--- src/rtl/io_link_pkg.sv ---
// Shared link codes and receiver state type for the software-to-hardware byte link.
// IO_RX_CSUM_EN adds the checksum states to io_rx_state_t.
package io_link_pkg;

  localparam logic [1:0] SIG_IDLE    = 2'd0;
  localparam logic [1:0] SIG_STROBE  = 2'd1;
  localparam logic [1:0] SIG_ACK     = 2'd2;
  localparam logic [1:0] SIG_ABORT   = 2'd3;

  localparam logic [1:0] HW_READY    = 2'd0;
  localparam logic [1:0] HW_TAKEN    = 2'd1;
  localparam logic [1:0] HW_BUSY     = 2'd2;
  localparam logic [1:0] HW_CSUM_ERR = 2'd3;

`ifdef IO_RX_CSUM_EN
  typedef enum logic [2:0] {
    ST_IDLE, ST_READ, ST_ACK, ST_COMMIT, ST_DRAW, ST_CSUM_WAIT, ST_CSUM_RD, ST_ERR
  } io_rx_state_t;
`else
  typedef enum logic [2:0] {
    ST_IDLE, ST_READ, ST_ACK, ST_COMMIT, ST_DRAW
  } io_rx_state_t;
`endif

  function automatic logic [1:0] sw_code(input io_rx_state_t s);
    case (s)
      ST_READ: sw_code = HW_TAKEN;
      ST_DRAW: sw_code = HW_BUSY;
`ifdef IO_RX_CSUM_EN
      ST_CSUM_RD: sw_code = HW_TAKEN;
      ST_ERR:     sw_code = HW_CSUM_ERR;
`endif
      default: sw_code = HW_READY;
    endcase
  endfunction

endpackage

--- src/rtl/io_rec_packer.sv ---
// Byte-to-record shift register; first byte in ends up as the record MSB.
module io_rec_packer #(
  parameter int BYTES_PER_REC = 3
) (
  input  logic                       clk,
  input  logic                       reset,
  input  logic                       shift_en,
  input  logic                       clr,
  input  logic [7:0]                 byte_in,
  output logic                       last_byte,
  output logic [8*BYTES_PER_REC-1:0] rec
);

  localparam int RW = 8 * BYTES_PER_REC;
  localparam int CW = $clog2(BYTES_PER_REC + 1);

  // byte_idx counts bytes captured so far in the current record
  logic [CW-1:0] byte_idx;

  always_ff @(posedge clk or posedge reset) begin
    if (reset) begin
      rec      <= '0;
      byte_idx <= '0;
    end else if (clr) begin
      byte_idx <= '0;
    end else if (shift_en) begin
      rec      <= (rec << 8) | RW'(byte_in);
      byte_idx <= byte_idx + CW'(1);
    end
  end

  assign last_byte = (byte_idx == CW'(BYTES_PER_REC));

endmodule

--- src/rtl/io_frame_rx.sv ---
// Frame receiver: packs link bytes into records, writes them to RAM, then hands off to drawing.
// Define IO_RX_CSUM_EN to require a trailing XOR checksum byte per frame.
module io_frame_rx
  import io_link_pkg::*;
#(
  parameter int BYTES_PER_REC = 3,
  parameter int NUM_REC       = 32,
  parameter int ADDR_W        = $clog2(NUM_REC)
) (
  input  logic                       clk50,
  input  logic                       reset,
  input  logic [7:0]                 to_hw_data,
  input  logic [1:0]                 to_hw_sig,
  output logic [1:0]                 to_sw_sig,
  input  logic                       finish_draw,
  output logic                       ram_we,
  output logic [ADDR_W-1:0]          ram_addr,
  output logic [8*BYTES_PER_REC-1:0] ram_wdata,
  output logic                       frame_ready
);

  localparam logic [ADDR_W-1:0] LAST_REC = ADDR_W'(NUM_REC - 1);

  io_rx_state_t      state;
  logic [ADDR_W-1:0] rec_idx;
  logic              last_byte;
  logic              shift_en;
  logic              abort_hit;
  logic              pack_clr;
  logic [8*BYTES_PER_REC-1:0] rec;

  assign shift_en = (to_hw_sig == SIG_STROBE) && (state == ST_IDLE || state == ST_ACK);

  always_comb begin
    abort_hit = 1'b0;
    if (to_hw_sig == SIG_ABORT) begin
      if (state == ST_IDLE || state == ST_READ || state == ST_ACK)
        abort_hit = 1'b1;
`ifdef IO_RX_CSUM_EN
      if (state == ST_CSUM_WAIT || state == ST_CSUM_RD)
        abort_hit = 1'b1;
`endif
    end
  end

  assign pack_clr = abort_hit || (state == ST_COMMIT);

  io_rec_packer #(.BYTES_PER_REC(BYTES_PER_REC)) u_packer (
    .clk       (clk50),
    .reset     (reset),
    .shift_en  (shift_en),
    .clr       (pack_clr),
    .byte_in   (to_hw_data),
    .last_byte (last_byte),
    .rec       (rec)
  );

`ifdef IO_RX_CSUM_EN
  // Folding the checksum byte into the running XOR means a match leaves zero.
  logic [7:0] csum;
  logic       csum_take;
  assign csum_take = (state == ST_CSUM_WAIT) && (to_hw_sig == SIG_STROBE);

  always_ff @(posedge clk50 or posedge reset) begin
    if (reset)                       csum <= '0;
    else if (abort_hit)              csum <= '0;
    else if (state == ST_IDLE)       csum <= shift_en ? to_hw_data : 8'h00;
    else if (shift_en || csum_take)  csum <= csum ^ to_hw_data;
  end
`endif

  always_ff @(posedge clk50 or posedge reset) begin
    if (reset) begin
      state   <= ST_IDLE;
      rec_idx <= '0;
    end else if (abort_hit) begin
      state   <= ST_IDLE;
      rec_idx <= '0;
    end else begin
      case (state)
        ST_IDLE: if (to_hw_sig == SIG_STROBE) state <= ST_READ;
        ST_READ: if (to_hw_sig == SIG_ACK) state <= last_byte ? ST_COMMIT : ST_ACK;
        ST_ACK:  if (to_hw_sig == SIG_STROBE) state <= ST_READ;
        ST_COMMIT: begin
          if (rec_idx == LAST_REC) begin
`ifdef IO_RX_CSUM_EN
            state <= ST_CSUM_WAIT;
`else
            state <= ST_DRAW;
`endif
          end else begin
            rec_idx <= rec_idx + ADDR_W'(1);
            state   <= ST_ACK;
          end
        end
        ST_DRAW: begin
          if (finish_draw) begin
            state   <= ST_IDLE;
            rec_idx <= '0;
          end
        end
`ifdef IO_RX_CSUM_EN
        ST_CSUM_WAIT: if (to_hw_sig == SIG_STROBE) state <= ST_CSUM_RD;
        ST_CSUM_RD:   if (to_hw_sig == SIG_ACK) state <= (csum == 8'h00) ? ST_DRAW : ST_ERR;
        ST_ERR: begin
          if (to_hw_sig == SIG_IDLE) begin
            state   <= ST_IDLE;
            rec_idx <= '0;
          end
        end
`endif
        default: state <= ST_IDLE;
      endcase
    end
  end

  assign to_sw_sig   = sw_code(state);
  assign frame_ready = (state == ST_DRAW);
  assign ram_we      = (state == ST_COMMIT);
  assign ram_addr    = rec_idx;
  assign ram_wdata   = rec;

endmodule

--- config.mk ---
export PLATFORM = asap7
export DESIGN_NAME = io_frame_rx
export DESIGN_NICKNAME = d
export VERILOG_FILES = /design/src/rtl/io_link_pkg.sv /design/src/rtl/io_rec_packer.sv /design/src/rtl/io_frame_rx.sv
export SDC_FILE = /design/constraint.sdc
export NUM_CORES = 1
export LEC_CHECK = 0
export BUFFER_PORTS_ARGS = -buffer_cell BUFx4_ASAP7_75t_R
export CAP_MARGIN = 20
export CORE_MARGIN = 1
export CORE_UTILIZATION = 29
export CORNER = WC
export DETAILED_ROUTE_END_ITERATION = 10
export PLACE_DENSITY_LB_ADDON = 0.08
export SETUP_SLACK_MARGIN = 20.0
export SYNTH_ARGS = -nofsm -noshare
export SYNTH_HDL_FRONTEND = slang
export SYNTH_SLANG_ARGS = --single-unit
--- constraint.sdc ---
# times in ps, capacitances in fF
create_clock -name clk50 -period 530 [get_ports clk50]
set_input_delay 106 -clock clk50 [delete_from_list [all_inputs] [get_ports clk50]]
set_output_delay 106 -clock clk50 [all_outputs]
set_load 5 [all_outputs]
==> results.sh <==
export IMPL_h_tree_depth=2
export IMPL_avgSynthCellArea_um2=0.1365
export IMPL_antenna_cells=0
export IMPL_cts_inserted_buffers=5
export IMPL_layout_min_cycle_time_ps=476.0
export IMPL_ys_types=26
export IMPL_die_width_um=11.41
export IMPL_synth_top_cell_area_share=0.5023
export IMPL_hp_class="in2reg"
export IMPL_die_area_um2=130.1
export IMPL_rsz0062_at_grt="no"
export IMPL_vias_per_cell=5.219
export IMPL_combPwrFrac=0.514
export IMPL_p_int_mw=0.1946
export IMPL_startpoint_type="flip-flop"
export IMPL_drt_iter0_drc=39
export IMPL_grt_pass1_vias=1759
export IMPL_synth_common_cells="INVx1, DFFASRHQNx1, OA21x2, NAND2x1, OR2x2"
export IMPL_cts_root_buf="BUFx2"
export IMPL_place_congestion=0.4995
export IMPL_die_h_um=11.41
export IMPL_coreArea_um2=85.76
export IMPL_end_kind="output port"
export IMPL_yosys_area_top_type="DFFASRHQNx1"
export IMPL_drive_above_1_share=0.4098
export IMPL_firstDrtPassIters=3
export IMPL_synth_comb_area_leader="compound AO/OA/AOI/OAI gates"
export IMPL_path_clk_slew_ps=44
export IMPL_synth_xor_area_frac=0.006250
export IMPL_crit_fanout=11
export IMPL_synth_flop_cell="DFFASRHQNx1"
export IMPL_power_leakage_nw=336.8
export IMPL_grt_ovfl_total=0
export IMPL_yosys_warnings=1
export IMPL_p_seq_frac=0.365
export IMPL_grt_first_pass_wirelength_um=792
export IMPL_io_buffers=45
export IMPL_relSlewSlack=0.2853
export IMPL_drv_cap=0
export IMPL_power_switching_mw=0.1272
export IMPL_clk_latency_ps=76
export IMPL_row_count=34
export IMPL_ys_seq_elements=34
export IMPL_async_flop_share=1.000
export IMPL_ir_worst_vdd_uv=2277
export IMPL_grt_usage=0.04675
export IMPL_wirelength_um=476
export IMPL_pwr_density_cell_nw_per_um2=9578
export IMPL_dp_hpwl_um=365.6
export IMPL_crit_required_ps=424
export IMPL_hold_buffers=0
export IMPL_max_freq_mhz=2101
export IMPL_yosysSeqAreaShare=0.5023
export IMPL_synth_area_leaders="DFFASRHQNx1, OA21x2, INVx1"
export IMPL_area_delta_synth_final_pct=31.08
export IMPL_tritoncts="built"
export IMPL_period_share=0.8981
export IMPL_maxSlewViolCount=0
export IMPL_syn_cell_area_um2=25.66
export IMPL_swShare=0.3948
export IMPL_clockBufferDepth=2
export IMPL_cts_setup_buffers=0
export IMPL_post_cts_resized=0
export IMPL_hold_violations=0
export IMPL_worst_pin_slew_ps=228.7
export IMPL_synth_simple_area_share=0.1813
export IMPL_drcViolationCount=0
export IMPL_drt_wirelength_per_cell_um=1.425
export IMPL_critPathArrivalTime_ps=370
export IMPL_skew_ps=8.161
export IMPL_finalSetupViolCount=0
export IMPL_ant_nets=0
export IMPL_grt_max_degree=35
export IMPL_final_core_util=0.3922
export IMPL_start_util=0.2992
export IMPL_final_nets=278
export IMPL_synthAdderAreaFrac=0
export IMPL_fin_setup_tns_ps=0
export IMPL_clockPowerShare=0.121
export IMPL_synth_most_common_cell="INVx1"
export IMPL_status="finished clean"
export IMPL_synth_compound_area_frac=0.1824
export IMPL_clock_sinks=34
export IMPL_synthCells=188
export IMPL_vias=1743
export IMPL_worstSetupPathType="reg2out"
export IMPL_io_pins=46
## stage by stage
step           cell area, um^2  instances  hold slack [ps]  setup slack [ps]  power (mW)
3_3_place_gp             32.60        323            96.38             104.1      0.2871
2_1_floorplan            27.10        221            88.70             98.11      0.2408
5_1_grt                  33.64        334            63.80             30.84      0.3356
6_report                 33.64        334            70.10             53.99      0.3222
3_5_place_dp             32.60        323            95.76             100.3      0.2873
4_1_cts                  33.42        331            67.14             36.91      0.3260
## area by class of cell
| cell class | instances | area (um^2) |
|---|---|---|
| fill | 512 | 52.12 |
| clock buffer | 8 | 0.8165 |
| tie | 34 | 1.487 |
| multi-input combinational | 97 | 9.492 |
| sequential | 34 | 12.89 |
| inverter | 40 | 1.779 |
| tap | 68 | 1.983 |
| timing repair buffer | 53 | 5.190 |
## worst max-delay path, cell delays in order (launching register included)
cell and delay (ps):
DFFASRHQNx1 146, INVx1 57, AND3x1 48, BUFx4 44
## power by group through the flow
stage / Sequential (mW) / Combinational (mW) / Clock (mW)
2_1_floorplan: 0.113 / 0.128 / 0
3_3_place_gp: 0.120 / 0.167 / 0
3_5_place_dp: 0.120 / 0.168 / 0
4_1_cts: 0.118 / 0.168 / 0.0401
5_1_grt: 0.120 / 0.174 / 0.0420
6_report: 0.118 / 0.166 / 0.0390
## final timing paths
kind / slack, ps / from / cells after the start / endpoint
setup / recovery: 54 / state[0] / 3 / to_sw_sig[0]
setup reg to reg: 103 / ram_addr[0] / 5 / ram_addr[3]
hold reg to reg: 94 / u_packer.rec[5] / 2 / u_packer.rec[13]
max in group asynchronous: 383 / reset / 2 / u_packer.rec[5]
hold / removal: 70 / finish_draw / 3 / state[2]
min in group asynchronous: 89 / reset / 2 / ram_addr[1]
## cell usage in the layout (no fill, tap or decap), types with 4 or more instances in the layout
| cell | synthesis | layout |
|---|---|---|
| AND3x1 | 6 | 6 |
| TIEHIx1 | 1 | 34 |
| AO32x1 | 4 | 4 |
| INVx1 | 39 | 38 |
| OA21x2 | 29 | 29 |
| DFFASRHQNx1 | 34 | 34 |
| BUFx2 | 9 | 13 |
| BUFx4 | 0 | 45 |
| OR3x1 | 4 | 4 |
| NAND2x1 | 16 | 16 |
| NOR2x1 | 6 | 6 |
| OAI21x1 | 4 | 4 |
| OR2x2 | 11 | 11 |
## per-layer routing
layer | part of all wire | up-vias | global-route usage | routed length (um)
M3 | 0.47 | 55 | 0.08785 | 225
M5 | 0.065 | 0 | 0.02208 | 31
M4 | 0.055 | 35 | 0.01864 | 26
M1 | - | 704 | - | -
M2 | 0.41 | 949 | 0.1017 | 193
M7 | 0 | - | 0 | 0
M6 | 0 | 0 | 0 | 0
## cell families after synthesis
family,count (synthesis)
other,1
DFF,34
and+or+nand+nor,52
buffers and inverters,56
xor gates and xnor gates,1
AOI/OAI and AO/OA,44
## flip-flops by register name, summed over array words and instances (netlist names)
register	cells
u_packer.rec	24
ram_addr	5
state	3
u_packer.byte_idx	2
No activity file was read; power rests on OpenSTA's default activity.
